[src/rtl/pkg_buffer_controller_if.sv]
// Signal bundle between the packet buffer controller and its requesters,
// free/data table managers and page RAM.
interface pkg_buffer_controller_if #(
    parameter int DATA_WIDTH        = 8,
    parameter int ADDR_PAGE_NUM_LOG = 4
);
    logic                         wr_req;
    logic [DATA_WIDTH-1:0]        wr_data;
    logic                         wr_ack;
    logic                         rd_req;
    logic [DATA_WIDTH-1:0]        rd_data;
    logic                         rd_valid;
    logic                         free_table_read_req;
    logic [ADDR_PAGE_NUM_LOG-1:0] free_table_read_addr;
    logic                         free_table_empty;
    logic                         free_table_write_req;
    logic [ADDR_PAGE_NUM_LOG-1:0] free_table_write_addr;
    logic                         data_table_read_req;
    logic [ADDR_PAGE_NUM_LOG-1:0] data_table_read_addr;
    logic                         data_table_empty;
    logic                         data_table_write_req;
    logic [ADDR_PAGE_NUM_LOG-1:0] data_table_write_addr;
    logic [ADDR_PAGE_NUM_LOG-1:0] ram_addr;
    logic                         ram_wr_en;
    logic [DATA_WIDTH-1:0]        ram_wr_data;
    logic [DATA_WIDTH-1:0]        ram_rd_data;
    logic [ADDR_PAGE_NUM_LOG:0]   pkt_count;
    logic                         busy;

    modport slave (
        input  wr_req, wr_data, rd_req,
        input  free_table_read_addr, free_table_empty,
        input  data_table_read_addr, data_table_empty, ram_rd_data,
        output wr_ack, rd_data, rd_valid,
        output free_table_read_req, free_table_write_req, free_table_write_addr,
        output data_table_read_req, data_table_write_req, data_table_write_addr,
        output ram_addr, ram_wr_en, ram_wr_data, pkt_count, busy
    );

    modport master (
        output wr_req, wr_data, rd_req,
        output free_table_read_addr, free_table_empty,
        output data_table_read_addr, data_table_empty, ram_rd_data,
        input  wr_ack, rd_data, rd_valid,
        input  free_table_read_req, free_table_write_req, free_table_write_addr,
        input  data_table_read_req, data_table_write_req, data_table_write_addr,
        input  ram_addr, ram_wr_en, ram_wr_data, pkt_count, busy
    );
endinterface

[src/rtl/pkg_buffer_controller.sv]
// Linked-list packet buffer sequencer: round-robin between one-word writes
// (alloc, store, link) and reads (pop, fetch, free) over shared tables and RAM.
//
// state     | meaning
// ----------+-----------------------------------------------
// IDLE      | arbitrate eligible write/read requests
// WR_ALLOC  | pop free-list head, latch page
// WR_DATA   | write word into page RAM, ack requester
// WR_LINK   | append page to data list
// RD_POP    | pop oldest data page, latch page
// RD_ADDR   | present page address to RAM
// RD_CAPT   | RAM data valid, return word to requester
// RD_FREE   | push page back onto free list
// WAIT      | table settle time (TABLE_LAT cycles)
module pkg_buffer_controller #(
    parameter int DATA_WIDTH        = 8,
    parameter int ADDR_PAGE_NUM_LOG = 4,
    parameter int TABLE_LAT         = 2
) (
    input  logic                    clk,
    input  logic                    rst_n,
    pkg_buffer_controller_if.slave  bus
);
    typedef enum logic [3:0] {
        S_IDLE, S_WR_ALLOC, S_WR_DATA, S_WR_LINK,
        S_RD_POP, S_RD_ADDR, S_RD_CAPT, S_RD_FREE, S_WAIT
    } state_t;

    localparam logic [3:0]                 WAIT_LOAD = 4'(TABLE_LAT - 1);
    localparam logic [ADDR_PAGE_NUM_LOG:0] CNT_ONE   = (ADDR_PAGE_NUM_LOG+1)'(1);

    state_t                       state, state_nxt;
    logic [ADDR_PAGE_NUM_LOG-1:0] page;
    logic [3:0]                   wait_cnt;
    logic                         prefer_rd;
    logic [ADDR_PAGE_NUM_LOG:0]   pkt_count_q;
    logic [DATA_WIDTH-1:0]        rd_data_q;
    logic                         wr_elig, rd_elig, grant_wr, grant_rd;

    assign wr_elig  = bus.wr_req & ~bus.free_table_empty;
    assign rd_elig  = bus.rd_req & ~bus.data_table_empty;
    assign grant_wr = wr_elig & (~rd_elig | ~prefer_rd);
    assign grant_rd = rd_elig & ~grant_wr;

    always_ff @(posedge clk or negedge rst_n) begin
        if (!rst_n) begin
            state       <= S_IDLE;
            page        <= '0;
            wait_cnt    <= '0;
            prefer_rd   <= 1'b0;
            pkt_count_q <= '0;
            rd_data_q   <= '0;
        end else begin
            state <= state_nxt;
            if (state == S_IDLE) begin
                if (grant_wr)      prefer_rd <= 1'b1;
                else if (grant_rd) prefer_rd <= 1'b0;
            end
            if (state == S_WR_ALLOC) page <= bus.free_table_read_addr;
            if (state == S_RD_POP)   page <= bus.data_table_read_addr;
            if (state_nxt == S_WAIT && state != S_WAIT)
                wait_cnt <= WAIT_LOAD;
            else if (state == S_WAIT && wait_cnt != 4'd0)
                wait_cnt <= wait_cnt - 4'd1;
            if (state == S_WR_LINK) pkt_count_q <= pkt_count_q + CNT_ONE;
            if (state == S_RD_POP)  pkt_count_q <= pkt_count_q - CNT_ONE;
            if (state == S_RD_CAPT) rd_data_q   <= bus.ram_rd_data;
        end
    end

    always_comb begin
        state_nxt                 = state;
        bus.wr_ack                = 1'b0;
        bus.rd_valid              = 1'b0;
        bus.free_table_read_req   = 1'b0;
        bus.free_table_write_req  = 1'b0;
        bus.free_table_write_addr = '0;
        bus.data_table_read_req   = 1'b0;
        bus.data_table_write_req  = 1'b0;
        bus.data_table_write_addr = '0;
        bus.ram_addr              = '0;
        bus.ram_wr_en             = 1'b0;
        bus.ram_wr_data           = '0;
        case (state)
            S_IDLE: begin
                if (grant_wr)      state_nxt = S_WR_ALLOC;
                else if (grant_rd) state_nxt = S_RD_POP;
            end
            S_WR_ALLOC: begin
                bus.free_table_read_req = 1'b1;
                state_nxt               = S_WR_DATA;
            end
            S_WR_DATA: begin
                bus.ram_addr    = page;
                bus.ram_wr_en   = 1'b1;
                bus.ram_wr_data = bus.wr_data;
                bus.wr_ack      = 1'b1;
                state_nxt       = S_WR_LINK;
            end
            S_WR_LINK: begin
                bus.data_table_write_req  = 1'b1;
                bus.data_table_write_addr = page;
                state_nxt                 = S_WAIT;
            end
            S_RD_POP: begin
                bus.data_table_read_req = 1'b1;
                state_nxt               = S_RD_ADDR;
            end
            S_RD_ADDR: begin
                bus.ram_addr = page;
                state_nxt    = S_RD_CAPT;
            end
            S_RD_CAPT: begin
                bus.rd_valid = 1'b1;
                state_nxt    = S_RD_FREE;
            end
            S_RD_FREE: begin
                bus.free_table_write_req  = 1'b1;
                bus.free_table_write_addr = page;
                state_nxt                 = S_WAIT;
            end
            S_WAIT: begin
                if (wait_cnt == 4'd0) state_nxt = S_IDLE;
            end
            default: state_nxt = S_IDLE;
        endcase
    end

    // RAM word is forwarded in the capture cycle and held afterwards
    assign bus.rd_data   = (state == S_RD_CAPT) ? bus.ram_rd_data : rd_data_q;
    assign bus.pkt_count = pkt_count_q;
    assign bus.busy      = (state != S_IDLE);
endmodule
[src/flat_wrapper.sv]
// flat-port wrapper written by rule: the top's interface ports become plain ports
module pkg_buffer_controller_flat 
#(
    parameter int DATA_WIDTH        = 8,
    parameter int ADDR_PAGE_NUM_LOG = 4,
    parameter int TABLE_LAT         = 2
)
  (clk, rst_n, bus_wr_req, bus_wr_data, bus_rd_req, bus_free_table_read_addr, bus_free_table_empty, bus_data_table_read_addr, bus_data_table_empty, bus_ram_rd_data, bus_wr_ack, bus_rd_data, bus_rd_valid, bus_free_table_read_req, bus_free_table_write_req, bus_free_table_write_addr, bus_data_table_read_req, bus_data_table_write_req, bus_data_table_write_addr, bus_ram_addr, bus_ram_wr_en, bus_ram_wr_data, bus_pkt_count, bus_busy);
  pkg_buffer_controller_if #(.DATA_WIDTH(DATA_WIDTH), .ADDR_PAGE_NUM_LOG(ADDR_PAGE_NUM_LOG)) bus_i ();
  input  logic clk;
  input  logic rst_n;
  input wire logic [$bits(bus_i.wr_req)-1:0] bus_wr_req;
  input wire logic [$bits(bus_i.wr_data)-1:0] bus_wr_data;
  input wire logic [$bits(bus_i.rd_req)-1:0] bus_rd_req;
  input wire logic [$bits(bus_i.free_table_read_addr)-1:0] bus_free_table_read_addr;
  input wire logic [$bits(bus_i.free_table_empty)-1:0] bus_free_table_empty;
  input wire logic [$bits(bus_i.data_table_read_addr)-1:0] bus_data_table_read_addr;
  input wire logic [$bits(bus_i.data_table_empty)-1:0] bus_data_table_empty;
  input wire logic [$bits(bus_i.ram_rd_data)-1:0] bus_ram_rd_data;
  output wire logic [$bits(bus_i.wr_ack)-1:0] bus_wr_ack;
  output wire logic [$bits(bus_i.rd_data)-1:0] bus_rd_data;
  output wire logic [$bits(bus_i.rd_valid)-1:0] bus_rd_valid;
  output wire logic [$bits(bus_i.free_table_read_req)-1:0] bus_free_table_read_req;
  output wire logic [$bits(bus_i.free_table_write_req)-1:0] bus_free_table_write_req;
  output wire logic [$bits(bus_i.free_table_write_addr)-1:0] bus_free_table_write_addr;
  output wire logic [$bits(bus_i.data_table_read_req)-1:0] bus_data_table_read_req;
  output wire logic [$bits(bus_i.data_table_write_req)-1:0] bus_data_table_write_req;
  output wire logic [$bits(bus_i.data_table_write_addr)-1:0] bus_data_table_write_addr;
  output wire logic [$bits(bus_i.ram_addr)-1:0] bus_ram_addr;
  output wire logic [$bits(bus_i.ram_wr_en)-1:0] bus_ram_wr_en;
  output wire logic [$bits(bus_i.ram_wr_data)-1:0] bus_ram_wr_data;
  output wire logic [$bits(bus_i.pkt_count)-1:0] bus_pkt_count;
  output wire logic [$bits(bus_i.busy)-1:0] bus_busy;
  assign bus_i.wr_req = bus_wr_req;
  assign bus_i.wr_data = bus_wr_data;
  assign bus_i.rd_req = bus_rd_req;
  assign bus_i.free_table_read_addr = bus_free_table_read_addr;
  assign bus_i.free_table_empty = bus_free_table_empty;
  assign bus_i.data_table_read_addr = bus_data_table_read_addr;
  assign bus_i.data_table_empty = bus_data_table_empty;
  assign bus_i.ram_rd_data = bus_ram_rd_data;
  assign bus_wr_ack = bus_i.wr_ack;
  assign bus_rd_data = bus_i.rd_data;
  assign bus_rd_valid = bus_i.rd_valid;
  assign bus_free_table_read_req = bus_i.free_table_read_req;
  assign bus_free_table_write_req = bus_i.free_table_write_req;
  assign bus_free_table_write_addr = bus_i.free_table_write_addr;
  assign bus_data_table_read_req = bus_i.data_table_read_req;
  assign bus_data_table_write_req = bus_i.data_table_write_req;
  assign bus_data_table_write_addr = bus_i.data_table_write_addr;
  assign bus_ram_addr = bus_i.ram_addr;
  assign bus_ram_wr_en = bus_i.ram_wr_en;
  assign bus_ram_wr_data = bus_i.ram_wr_data;
  assign bus_pkt_count = bus_i.pkt_count;
  assign bus_busy = bus_i.busy;
  pkg_buffer_controller #(.DATA_WIDTH(DATA_WIDTH), .ADDR_PAGE_NUM_LOG(ADDR_PAGE_NUM_LOG), .TABLE_LAT(TABLE_LAT)) u_core (.clk(clk), .rst_n(rst_n), .bus(bus_i));
endmodule
[config.mk]
export PLATFORM = asap7
export DESIGN_NAME = pkg_buffer_controller_flat
export DESIGN_NICKNAME = d
export VERILOG_FILES = /design/src/rtl/pkg_buffer_controller_if.sv /design/src/rtl/pkg_buffer_controller.sv /design/src/flat_wrapper.sv
export SDC_FILE = /design/constraint.sdc
export NUM_CORES = 1
export LEC_CHECK = 0
export CAP_MARGIN = 40
export CORE_ASPECT_RATIO = 1.4
export CORE_MARGIN = 0.5
export CORE_UTILIZATION = 50
export CORNER = TC
export CTS_CLUSTER_SIZE = 30
export DETAILED_ROUTE_END_ITERATION = 16
export DONT_BUFFER_PORTS = 1
export HOLD_SLACK_MARGIN = 12.0
export PLACE_DENSITY_LB_ADDON = 0.12
export SLEW_MARGIN = 25
export SYNTH_ARGS = -nofsm -noshare
export SYNTH_HDL_FRONTEND = slang
export SYNTH_SLANG_ARGS = --single-unit
export TNS_END_PERCENT = 10
[constraint.sdc]
# times in ps, capacitances in fF
create_clock -name clk -period 724 [get_ports clk]
set_input_delay 72.4 -clock clk [delete_from_list [all_inputs] [get_ports clk]]
set_output_delay 72.4 -clock clk [all_outputs]
set_load 2 [all_outputs]
After elaboration in Yosys (flattened, before gate mapping)
Cells that the tools add are included.
{ "word_totals": {"inputBits": 30, "out_inout_bits": 41, "latch_bits": 0, "mem_count": 0, "wordCells": 65, "ram_bits": 0, "romBits": 0, "reg_bits": 26} }
{ "op_classes": {"eq_ne": 10, "muxes": 23, "bitwise_logic": 10, "n_reduce_logical": 13, "n_mul": 0, "shift": 0, "div_mod_pow": 0, "order_cmp": 0, "addsub": 3} }
{ "op_table": {"columns": ["operator", "n"], "rows": [
  ["2-to-1 mux 4 bit", 10],
  ["one-hot mux 4 bit (8 select lines)", 1],
  ["equality test 4 x 3 -> 1 bit (second input constant)", 4],
  ["2-to-1 mux 8 bit", 2],
  ["2-to-1 mux 5 bit", 2],
  ["equality test 4 x 2 -> 1 bit (second input constant)", 2],
  ["equality test 4 bit (second input constant)", 2],
  ["logical NOT 4 bit", 2],
  ["2-to-1 mux 1 bit", 8],
  ["nonzero test 2 bit", 4],
  ["nonzero test 4 bit", 2],
  ["adder 5 x 1 -> 5 bit (second input constant)", 1],
  ["inverter 1 bit", 5],
  ["subtractor 5 x 1 -> 5 bit (second input constant)", 1],
  ["AND 1 bit", 4],
  ["equality test 4 x 1 -> 1 bit (second input constant)", 1],
  ["!= test 4 bit (second input constant)", 1],
  ["OR reduction 2 bit", 2],
  ["subtractor 4 x 1 -> 4 bit (second input constant)", 1],
  ["logical AND 1 bit", 2],
  ["AND reduction 2 bit", 1],
  ["OR 1 bit", 1]
]} }

Logic depth before layout (Yosys ltp)
Gate-level depths: netlist (run 1).
{ "logic_depth": {"word_depth": 13, "mapped_depth": 9} }

Least setup slack after synthesis (run 1)
Ideal clock, no wire load.
{ "synth_timing": {"path_kind": "register to output", "startpoint": "register u_core.state[3]", "endpoint": "output port bus_rd_data[5]", "stages_incl_launch_ff": 8, "arrival_ps": 217.6, "t_required_ps": 651.6, "setup_slack_ps": 434.0, "n_path_buf": 3, "path_cell_list": "DFFASRHQNx1 -> BUFx6f -> INVx2 -> OR4x1 -> BUFx3 -> BUFx6f -> NAND2x1 -> OA21x2"} }
{ "synth_between": {"elab_chain_len": 2} }
{ "synth_lines": {"columns": ["item", "line_no", "rtl"], "rows": [
  ["start, declared", "pkg_buffer_controller.sv:32", "state_t state, state_nxt;"],
  ["start signal, assigned", "pkg_buffer_controller.sv:54", "state <= state_nxt;"],
  ["equality test 4 x 3 -> 1 bit", "pkg_buffer_controller.sv:130", "assign bus.rd_data = (state == S_RD_CAPT) ? bus.ram_rd_data : rd_data_q;"],
  ["2-to-1 mux 8 bit", "pkg_buffer_controller.sv:130", null],
  ["end, declared", "flat_wrapper.sv:21", "output wire logic [$bits(bus_i.rd_data)-1:0] bus_rd_data;"]
]} }
Every way passes these cells.

Final worst setup path (run 1)
{ "layout_timing": {"startpoint": "register u_core.state[0]", "endpoint": "output port bus_rd_data[4]"} }
Same word-level chain as after synthesis.

==> flow_summary_export.csv, run 1 <==
group,metric,value,unit
timing,min_period_over_period,59.06,%
place,dp_hpwl,335,um
die,io_pins,71,
cts,numCtsBuffers,3,
timing,fin_crit,427.6,ps
die,fp.coreArea,44.40,um2
cts,insertion_delay,51,ps
die,die_h,9.033,um
worst_setup_path,critPathSlowestCell,"DFFASRHQNx1",
timing,setup_viol,0,
synth,yosys_register_bits,26,
cells_and_area,final_cell_mix,"DFFASRHQNx1 (26), TIEHIx1 (26), INVx1 (23), AND2x2 (15)",
worst_setup_path,critPathMaxStageDelay,117,ps
outcome,status,"finished clean",
worst_setup_path,worst-setup-path-type,"reg -> out",
timing,drv_slew,0,
cells_and_area,drive_gt1_share,26.60,%
timing,grt_setup_unrepaired,"no",
route,avgViaCountPerCell,6.293,
route,wirelength,421,um
die,rows,29,
worst_setup_path,cp.arrival,355,ps
pwr,leakagePower,0.01566,uW
place,port_buffers,0,
grt,grt_max_degree,27,
synth,avgSynthCellArea,0.1364,um2
cells_and_area,nNetsFinal,220,
die,die_w,6.738,um
timing,tightest_slew,141.5,ps
min_path,min_path_type,"in -> reg",
cts,cts_buffer_depth,2,
synth,synth_cells,169,
grt,grt_pass1_vias,1531,
timing,finClkSkew,5.249,ps
timing,hold_viol,0,
route,drt-initial-drc-count,24,
cells_and_area,n_antenna_cell,0,
worst_setup_path,worstPathCellList,"INVx2, OR4x1, NAND2x1, OA21x2",
pwr,pwr_density_cell,9380,nW/um2
place,gp_congestion,0.5223,
cts,cts_setup_buffers,0,
cells_and_area,area_growth,9.045,%
worst_setup_path,critPathCaptureType,"primary output",
worst_setup_path,cp_max_fo,17,
cells_and_area,fillerInstances,252,
run,maxCapViolCount,0,
timing,fmax,2339,MHz
worst_setup_path,critPathLaunchType,"register",
route,final_antenna_net_count,0,
synth,yosys_most_used_dff,"DFFASRHQNx1",
timing,relSlewSlack,55.78,%
die,start_util,51.92,%
cts,cts_tree,"done",
synth,ys_types,30,
cts,cts.sinks,26,
pwr,ir_drop,3.533,mV
route,wl_per_cell,1.711,um
route,via_count,1548,
worst_setup_path,cpLargestDelayFamily,"simple AND/OR/NAND/NOR gates",
timing,finalSetupTns,0,ps
grt,grt_pass1_wl,649,um
worst_setup_path,required,652,ps
pwr,p_total,235.8,uW
cts,cts-htree-levels,1,
route,drc,0,
worst_setup_path,critical_path_buf_inv_count,1,
die,die_area,60.86,um2
synth,yosys_warnings,1,
synth,synthArstFlopShare,100.0,%
cts,clock-root-buffer,"BUFx2",
grt,grt_overflow,0,
cts,clkSlewWorstSetupHoldPaths,46,ps
synth,netlist_area,23.05,um2
synth,yosysSeqAreaShare,42.76,%
cells_and_area,fin_util,56.62,%
grt,grtUsageTotal,8.634,%
route,drt_pre_antenna_iters,3,
registers in the layout (all words and copies together) (netlist names):
register,flops
u_core.bus.pkt_count,5
u_core.page,4
u_core.prefer_rd,1
u_core.rd_data_q,8
u_core.state,4
u_core.wait_cnt,4
power breakdown:
part	switching [uW]	internal, uW	leakage [uW]
combinational	67.6	58.3	0.0109
clock	13.0	4.92	0.000281
sequential	23.6	68.4	0.00452
total	104	132	0.0157
Yosys cell counts, types with 2 or more instances:
master / count / area [um2]
DFFASRHQNx1: 26 / 9.856
INVx1: 23 / 1.006
AND2x2: 15 / 1.312
AND3x1: 12 / 1.050
NAND2x1: 12 / 1.050
OA21x2: 10 / 1.021
AND4x1: 8 / 0.8165
AO21x1: 8 / 0.6998
NOR2x1: 6 / 0.5249
BUFx2: 5 / 0.3645
AO222x2: 4 / 0.6998
AO22x1: 4 / 0.5249
OA211x2: 4 / 0.4666
OR3x1: 4 / 0.3499
XNOR2x2: 4 / 0.6415
BUFx3: 3 / 0.2624
BUFx6f: 3 / 0.4374
OAI21x1: 3 / 0.3499
AND5x1: 2 / 0.2333
AOI21x1: 2 / 0.2333
INVx2: 2 / 0.1166
cell families (layout without fill, tap and decap cells):
logic type / Yosys count / in the layout / synth area share (%)
and+or+nand+nor: 63 / 63 / 25.05
buffers and inverters: 37 / 31 / 9.867
AOI/OAI and AO/OA: 36 / 36 / 17.77
DFF: 26 / 26 / 42.76
xor gates and xnor gates: 5 / 5 / 3.479
adders and majority gates: 1 / 1 / 0.8855
other: 1 / 26 / 0.1898
path summary, 6_finish.rpt:
kind	from	to	slack [ps]	cells after the start
worst max-delay path	u_core.state[0]	bus_rd_data[4]	296	4
worst min-delay path	bus_ram_rd_data[6]	u_core.rd_data_q[6]	25	1
worst max register to register	u_core.state[2]	u_core.bus.pkt_count[4]	350	8
worst min register to register	u_core.prefer_rd	u_core.prefer_rd	57	1
max in group asynchronous	rst_n	u_core.state[1]	666	1
min in group asynchronous	rst_n	u_core.bus.pkt_count[3]	30	1
timing repair:
action | CTS | global route
resized for setup | 0 | 0
endpoints found under the hold margin | 26 | 0
hold buffers | 1 | 0
final cells by class:
cell class / count / area, um2 / area share (%)
multi-input combinational: 105 / 10.88 / 43.27
sequential: 26 / 9.856 / 39.21
tap: 58 / 1.691 / 6.729
inverter: 26 / 1.210 / 4.814
tie: 26 / 1.137 / 4.524
clock buffer: 3 / 0.2187 / 0.8701
clock inverter: 1 / 0.07290 / 0.2900
timing repair buffer: 1 / 0.07290 / 0.2900
metal layers:
metal	up-vias	track usage, %	wire [um]
M4	36	1.374	45
M1	575	-	-
M7	-	0	0
M6	0	0	0
M2	812	17.78	130
M3	125	18.22	210
M5	0	4.640	35
through the flow:
stage / cells / setup WS [ps] / hold slack, ps / instance area [um2]
2_1_floorplan: 194 / 434.0 / 51.24 / 24.14
3_3_place_gp: 241 / 366.9 / 51.58 / 24.77
3_5_place_dp: 241 / 355.9 / 51.62 / 24.77
4_1_cts: 246 / 295.2 / 23.82 / 25.14
5_1_grt: 246 / 282.6 / 20.40 / 25.14
6_report: 246 / 296.4 / 24.99 / 25.14
Note: power is estimated with default switching activity, not from simulation.
==> run 2: changes to the inputs <==
==> constraint.sdc (replaced) <==
# times in ps, capacitances in fF
create_clock -name clk -period 445 [get_ports clk]
set_input_delay 44.5 -clock clk [delete_from_list [all_inputs] [get_ports clk]]
set_output_delay 44.5 -clock clk [all_outputs]
set_load 2 [all_outputs]
==> flow_summary_export.csv, run 2 (synthesis gave the netlist of run 1 again) <==
group,metric,value,unit
pwr,swShare,43.45,%
cells_and_area,nNetsFinal,256,
route,drt-initial-drc-count,24,
pwr,ir_drop,4.937,mV
cts,cts_tree,"done",
place,gp_congestion,0.5273,
worst_setup_path,critPathMaxStageDelay,104,ps
cells_and_area,fillerInstances,256,
worst_setup_path,cp.arrival,332,ps
cells_and_area,ff_latch_area,9.856,um2
worst_setup_path,cp_max_fo,17,
cells_and_area,drive_gt1_share,38.39,%
cts,clkSlewWorstSetupHoldPaths,47,ps
grt,grtUsageTotal,9.325,%
die,rows,29,
cells_and_area,largest_reg_flops,8,
timing,setup_viol,0,
die,die_area,60.86,um2
die,die_h,9.033,um
timing,fin_crit,376.9,ps
route,drc,0,
place,dp_hpwl,339.5,um
die,fp.coreArea,44.40,um2
cts,numCtsBuffers,3,
worst_setup_path,required,401,ps
cells_and_area,area_growth,20.56,%
worst_setup_path,critical_path_buf_inv_count,1,
cells_and_area,top_register,"u_core.rd_data_q",
cts,hold_buffers,19,
timing,drv_slew,0,
route,final_antenna_net_count,0,
grt,grt_pass1_vias,1670,
cells_and_area,n_antenna_cell,0,
grt,grt_overflow,0,
min_path,min_path_type,"in -> reg",
worst_setup_path,worst-setup-path-type,"reg -> out",
cells_and_area,multiInputGateArea,10.88,um2
pwr,power_switching,177.7,uW
pwr,leakagePower,0.01831,uW
route,avgViaCountPerCell,6.145,
grt,grt_pass1_wl,714,um
cts,cts-htree-levels,1,
cells_and_area,fin_util,62.59,%
pwr,p_clk_share,7.3,%
route,via_count,1733,
worst_setup_path,critPathLaunchType,"register",
die,start_util,51.92,%
worst_setup_path,critPathCaptureType,"primary output",
worst_setup_path,worstPathCellList,"INVx2, OR4x1, NAND2x1, OA21x2",
pwr,pwr-share-seq,34.1,%
cts,cts_resized,0,
timing,finalSetupTns,0,ps
place,port_buffers,0,
worst_setup_path,crit_start,"u_core.state[3]",
pwr,comb_power_share,58.6,%
cells_and_area,final_cell_mix,"BUFx2 (38), DFFASRHQNx1 (26), TIEHIx1 (26), INVx1 (23), AND2x2 (15)",
timing,hold_viol,0,
worst_setup_path,r2r_start,"u_core.state[2]",
pwr,internal_power,231.3,uW
die,die_w,6.738,um
die,io_pins,71,
timing,fmax,2653,MHz
cts,cts.sinks,26,
cts,insertion_delay,52,ps
min_path,hp-start,"bus_data_table_empty",
outcome,status,"finished clean",
run,maxCapViolCount,0,
timing,grt_setup_unrepaired,"no",
route,wirelength,467,um
timing,finClkSkew,5.617,ps
grt,grt_max_degree,27,
cts,clock-root-buffer,"BUFx2",
timing,min_period_over_period,84.70,%
cells_and_area,final_common_cell,"BUFx2",
pwr,pwr_density_cell,14720,nW/um2
route,drt_pre_antenna_iters,2,
timing,tightest_slew,143.0,ps
worst_setup_path,critPathSlowestCell,"DFFASRHQNx1",
route,wl_per_cell,1.656,um
cts,cts_setup_buffers,0,
worst_setup_path,cpLargestDelayFamily,"simple AND/OR/NAND/NOR gates",
cts,cts_buffer_depth,2,
pwr,p_total,409.0,uW
timing,relSlewSlack,55.30,%
-- run 2: changes by cell type in the layout (fill, tap and decap cells not counted), sizes merged --
cell	previous run	this run
BUF	4	40
-- run 2: path summary, 6_finish.rpt --
kind / to / cells after the start / slack [ps]
max: bus_rd_data[2] / 4 / 68
min: u_core.state[0] / 3 / 14
max reg2reg: u_core.bus.pkt_count[4] / 9 / 100
min reg2reg: u_core.rd_data_q[1] / 2 / 70
max in group asynchronous: u_core.state[3] / 2 / 397
min in group asynchronous: u_core.rd_data_q[3] / 2 / 20
-- run 2: power by group through the flow --
stage / Sequential [uW] / Clock (uW) / Combinational [uW]
6_report: 140 / 29.9 / 239
5_1_grt: 142 / 32.1 / 251
4_1_cts: 140 / 30.4 / 226
3_5_place_dp: 142 / 0 / 218
3_3_place_gp: 141 / 0 / 215
2_1_floorplan: 135 / 0 / 216
-- run 2: area by class of cell --
type                            count  area share (%)
Multi-Input combinational cell    105           39.14
Clock inverter                      1          0.2623
Sequential cell                    26           35.47
Tie cell                           26           4.092
Clock buffer                        3          0.7870
Tap cell                           58           6.086
Inverter                           26           4.355
Timing Repair Buffer               37           9.811
-- run 2: per-layer routing --
metal  GRT usage (%)  up-vias  routed length, um
M7                 0        -                  0
M6                 0        0                  0
M5             3.141        0                 30
M4             1.880       42                 39
M3             21.05      112                248
M2             18.82      932                149
M1                 -      647                  -
-- run 2: tightest hold or removal path: stages --
cell and delay (ps):
INVx1 8, AND3x1 27, OAI21x1 10
-- run 2: through the flow --
stage	setup slack, ps	cells	cell area [um2]	hold slack [ps]
global placement	122.9	243	24.95	23.67
global route	55.13	282	27.79	13.60
finish	68.10	282	27.79	14.23
floorplan	159.4	194	24.14	23.34
detailed placement	111.2	243	24.95	23.69
CTS	70.49	266	26.62	12.24
==> run 3: changes to the inputs <==
--- a/config.mk
+++ b/config.mk
@@ -5,6 +5,7 @@
 export SDC_FILE = /design/constraint.sdc
 export NUM_CORES = 1
 export LEC_CHECK = 0
+export ABC_AREA = 1
 export CAP_MARGIN = 40
 export CORE_ASPECT_RATIO = 1.4
 export CORE_MARGIN = 0.5
==> constraint.sdc (replaced) <==
# times in ps, capacitances in fF
create_clock -name clk -period 320 [get_ports clk]
set_input_delay 32 -clock clk [delete_from_list [all_inputs] [get_ports clk]]
set_output_delay 32 -clock clk [all_outputs]
set_load 2 [all_outputs]
==> flow_summary_export.csv, run 3 <==
group,metric,value,unit
outcome,status,"finished clean",
timing,finClkSkew,4.225,ps
synth,yosys_register_bits,26,
worst_setup_path,cp.arrival,273,ps
cells_and_area,fin_util,66.10,%
worst_setup_path,timing.rr.end,"u_core.bus.pkt_count[4]",
synth,avgSynthCellArea,0.1385,um2
place,dp_hpwl,333.9,um
synth,synth_cells,170,
pwr,ir_drop,8.843,mV
place,port_buffers,0,
timing,relSlewSlack,64.63,%
route,wirelength,440,um
synth,yosys_warnings,1,
cts,cts_buffer_depth,2,
route,dr_wl_m3,242,um
timing,setup_viol,0,
synth,ys_types,27,
synth,synthArstFlopShare,100.0,%
cts,cts_tree,"done",
die,io_pins,71,
place,place_ws,40.13,ps
worst_setup_path,worst-setup-path-type,"reg -> out",
timing,min_period_over_period,95.42,%
min_path,min_to,"u_core.page[2]",
timing,fin_ws,14.66,ps
route,m2Wirelength,127,um
die,die_w,6.799,um
worst_setup_path,reg2reg_slack,30,ps
synth,yosysSeqAreaShare,41.86,%
cts,cts.sinks,26,
grt,grtUsageTotal,9.345,%
cells_and_area,nNetsFinal,273,
worst_setup_path,cp_max_fo,17,
cells_and_area,final_cell_mix,"BUFx2 (46), DFFASRHQNx1 (26), TIEHIx1 (26), INVx1 (18), NOR2x1 (18)",
cts,numCtsBuffers,3,
worst_setup_path,required,288,ps
route,m4_length,46,um
route,wl_per_cell,1.477,um
worst_setup_path,reg2reg_depth,8,
cells_and_area,n_antenna_cell,0,
min_path,min_path_type,"in -> reg",
timing,hold_viol,0,
run,maxCapViolCount,0,
worst_setup_path,r2r_start,"u_core.state[1]",
die,fp.coreArea,44.82,um2
cells_and_area,drive_gt1_share,39.17,%
timing,grt_setup_unrepaired,"no",
worst_setup_path,critPathLaunchType,"register",
die,die_area,62.00,um2
min_path,hp-start,"bus_free_table_read_addr[2]",
synth,synth_top_area_share,41.86,%
min_path,min_path_cells,4,
die,rows,29,
place,gp_congestion,0.5174,
cells_and_area,largest_reg_flops,8,
cts,clock-root-buffer,"BUFx2",
timing,holdWs,15.32,ps
grt,grt_pass1_vias,1752,
cells_and_area,area_growth,25.82,%
timing,tightest_slew,113.2,ps
cells_and_area,top_register,"u_core.rd_data_q",
synth,yosys_most_used_dff,"DFFASRHQNx1",
cts,clkSlewWorstSetupHoldPaths,41,ps
pwr,leakagePower,0.02008,uW
cells_and_area,final_common_cell,"BUFx2",
cts,insertion_delay,49,ps
pwr,p_total,636.4,uW
pwr,pwr_density_cell,21480,nW/um2
cts,cts-htree-levels,1,
route,via_count,1727,
synth,netlist_area,23.55,um2
grt,grt_max_degree,27,
grt,grt_pass1_wl,716,um
timing,fmax,3275,MHz
route,drc,0,
timing,fin_crit,305.3,ps
route,final_antenna_net_count,0,
route,avgViaCountPerCell,5.795,
timing,finalSetupTns,0,ps
route,drt-initial-drc-count,13,
die,start_util,52.54,%
synth,synth_most_common_cell,"DFFASRHQNx1",
grt,grt_overflow,0,
die,die_h,9.119,um
synth,synth_commonest_cells,"DFFASRHQNx1 (26), NOR2x1 (19), INVx1 (18)",
timing,drv_slew,0,
synth,synthTopCellsByArea,"DFFASRHQNx1 (42%), NOR2x1 (7.1%), AND2x2 (5.9%)",
worst_setup_path,critPathCaptureType,"primary output",
synth,yosysTopAreaCell,"DFFASRHQNx1",
route,drt_pre_antenna_iters,2,
==> run 3: cell types whose count changed after synthesis, sizes merged, moves of 5 or more <==
cell and change:
OAI22 +5, NOR2 +17, OA21 -8, AND4 -7, BUF -7, AO21 +5
==> run 3: worst max-delay path, stage by stage (launching register included) <==
cell	delay (ps)
DFFASRHQNx1	93
NOR2x2	37
AND2x4	41
NOR2x1	18
AO21x1	32
==> run 3: final cells by class <==
class / instances / area [um2]
Multi-Input combinational cell: 113 / 12.07
Clock buffer: 3 / 0.2187
Timing Repair Buffer: 46 / 3.397
Sequential cell: 26 / 9.856
Fill cell: 236 / 15.19
Inverter: 26 / 1.254
Tie cell: 26 / 1.137
Tap cell: 58 / 1.691
==> run 3: layer usage <==
| layer | GRT usage (%) | share of wire [%] | up-vias |
|---|---|---|---|
| M7 | 0 | 0 | - |
| M6 | 0 | 0 | 0 |
| M5 | 3.283 | 5.5 | 0 |
| M4 | 2.637 | 10 | 36 |
| M3 | 21.84 | 55 | 126 |
| M2 | 17.12 | 29 | 916 |
| M1 | - | - | 649 |
==> run 3: metrics by stage <==
step / instance area (um2) / std cells
floorplan: 24.64 / 195
global placement: 26.13 / 251
detailed placement: 26.13 / 251
CTS: 29.41 / 295
global route: 29.63 / 298
finish: 29.63 / 298
==> run 3: worst max-delay path by stage <==
stage                          startpoint  cells past startpoint                 endpoint
after floorplan           u_core.state[3]                      8  u_core.bus.pkt_count[4]
after global placement    u_core.state[0]                      8  u_core.bus.pkt_count[4]
after detailed placement  u_core.state[0]                      8  u_core.bus.pkt_count[4]
after CTS                 u_core.state[1]                      4           bus_rd_data[2]
after global routing      u_core.state[1]                      4           bus_rd_data[2]
final                     u_core.state[1]                      4           bus_rd_data[5]
==> run 3: what timing repair did <==
item	CTS	global route
hold buffers	40	3
resized for setup	1	0
endpoints found under the hold margin	41	3
setup buffers	1	0
setup endpoints to repair	12	0
==> run 3: report_power, final <==
group	total [uW]	switching, uW	internal (uW)
logic	403	233	170
clock network	36.9	27.0	9.87
registers	196	39.0	157
==> run 3: logic make-up after synthesis <==
| kind of cell | count (synthesis) | share of synthesized area (%) |
|---|---|---|
| xor+xnor | 5 | 3.467 |
| buf+inv | 30 | 6.935 |
| compound gates | 32 | 14.61 |
| flops | 26 | 41.86 |
| fa+ha+maj | 1 | 0.8669 |
| simple gates | 75 | 32.07 |
| other cells | 1 | 0.1858 |
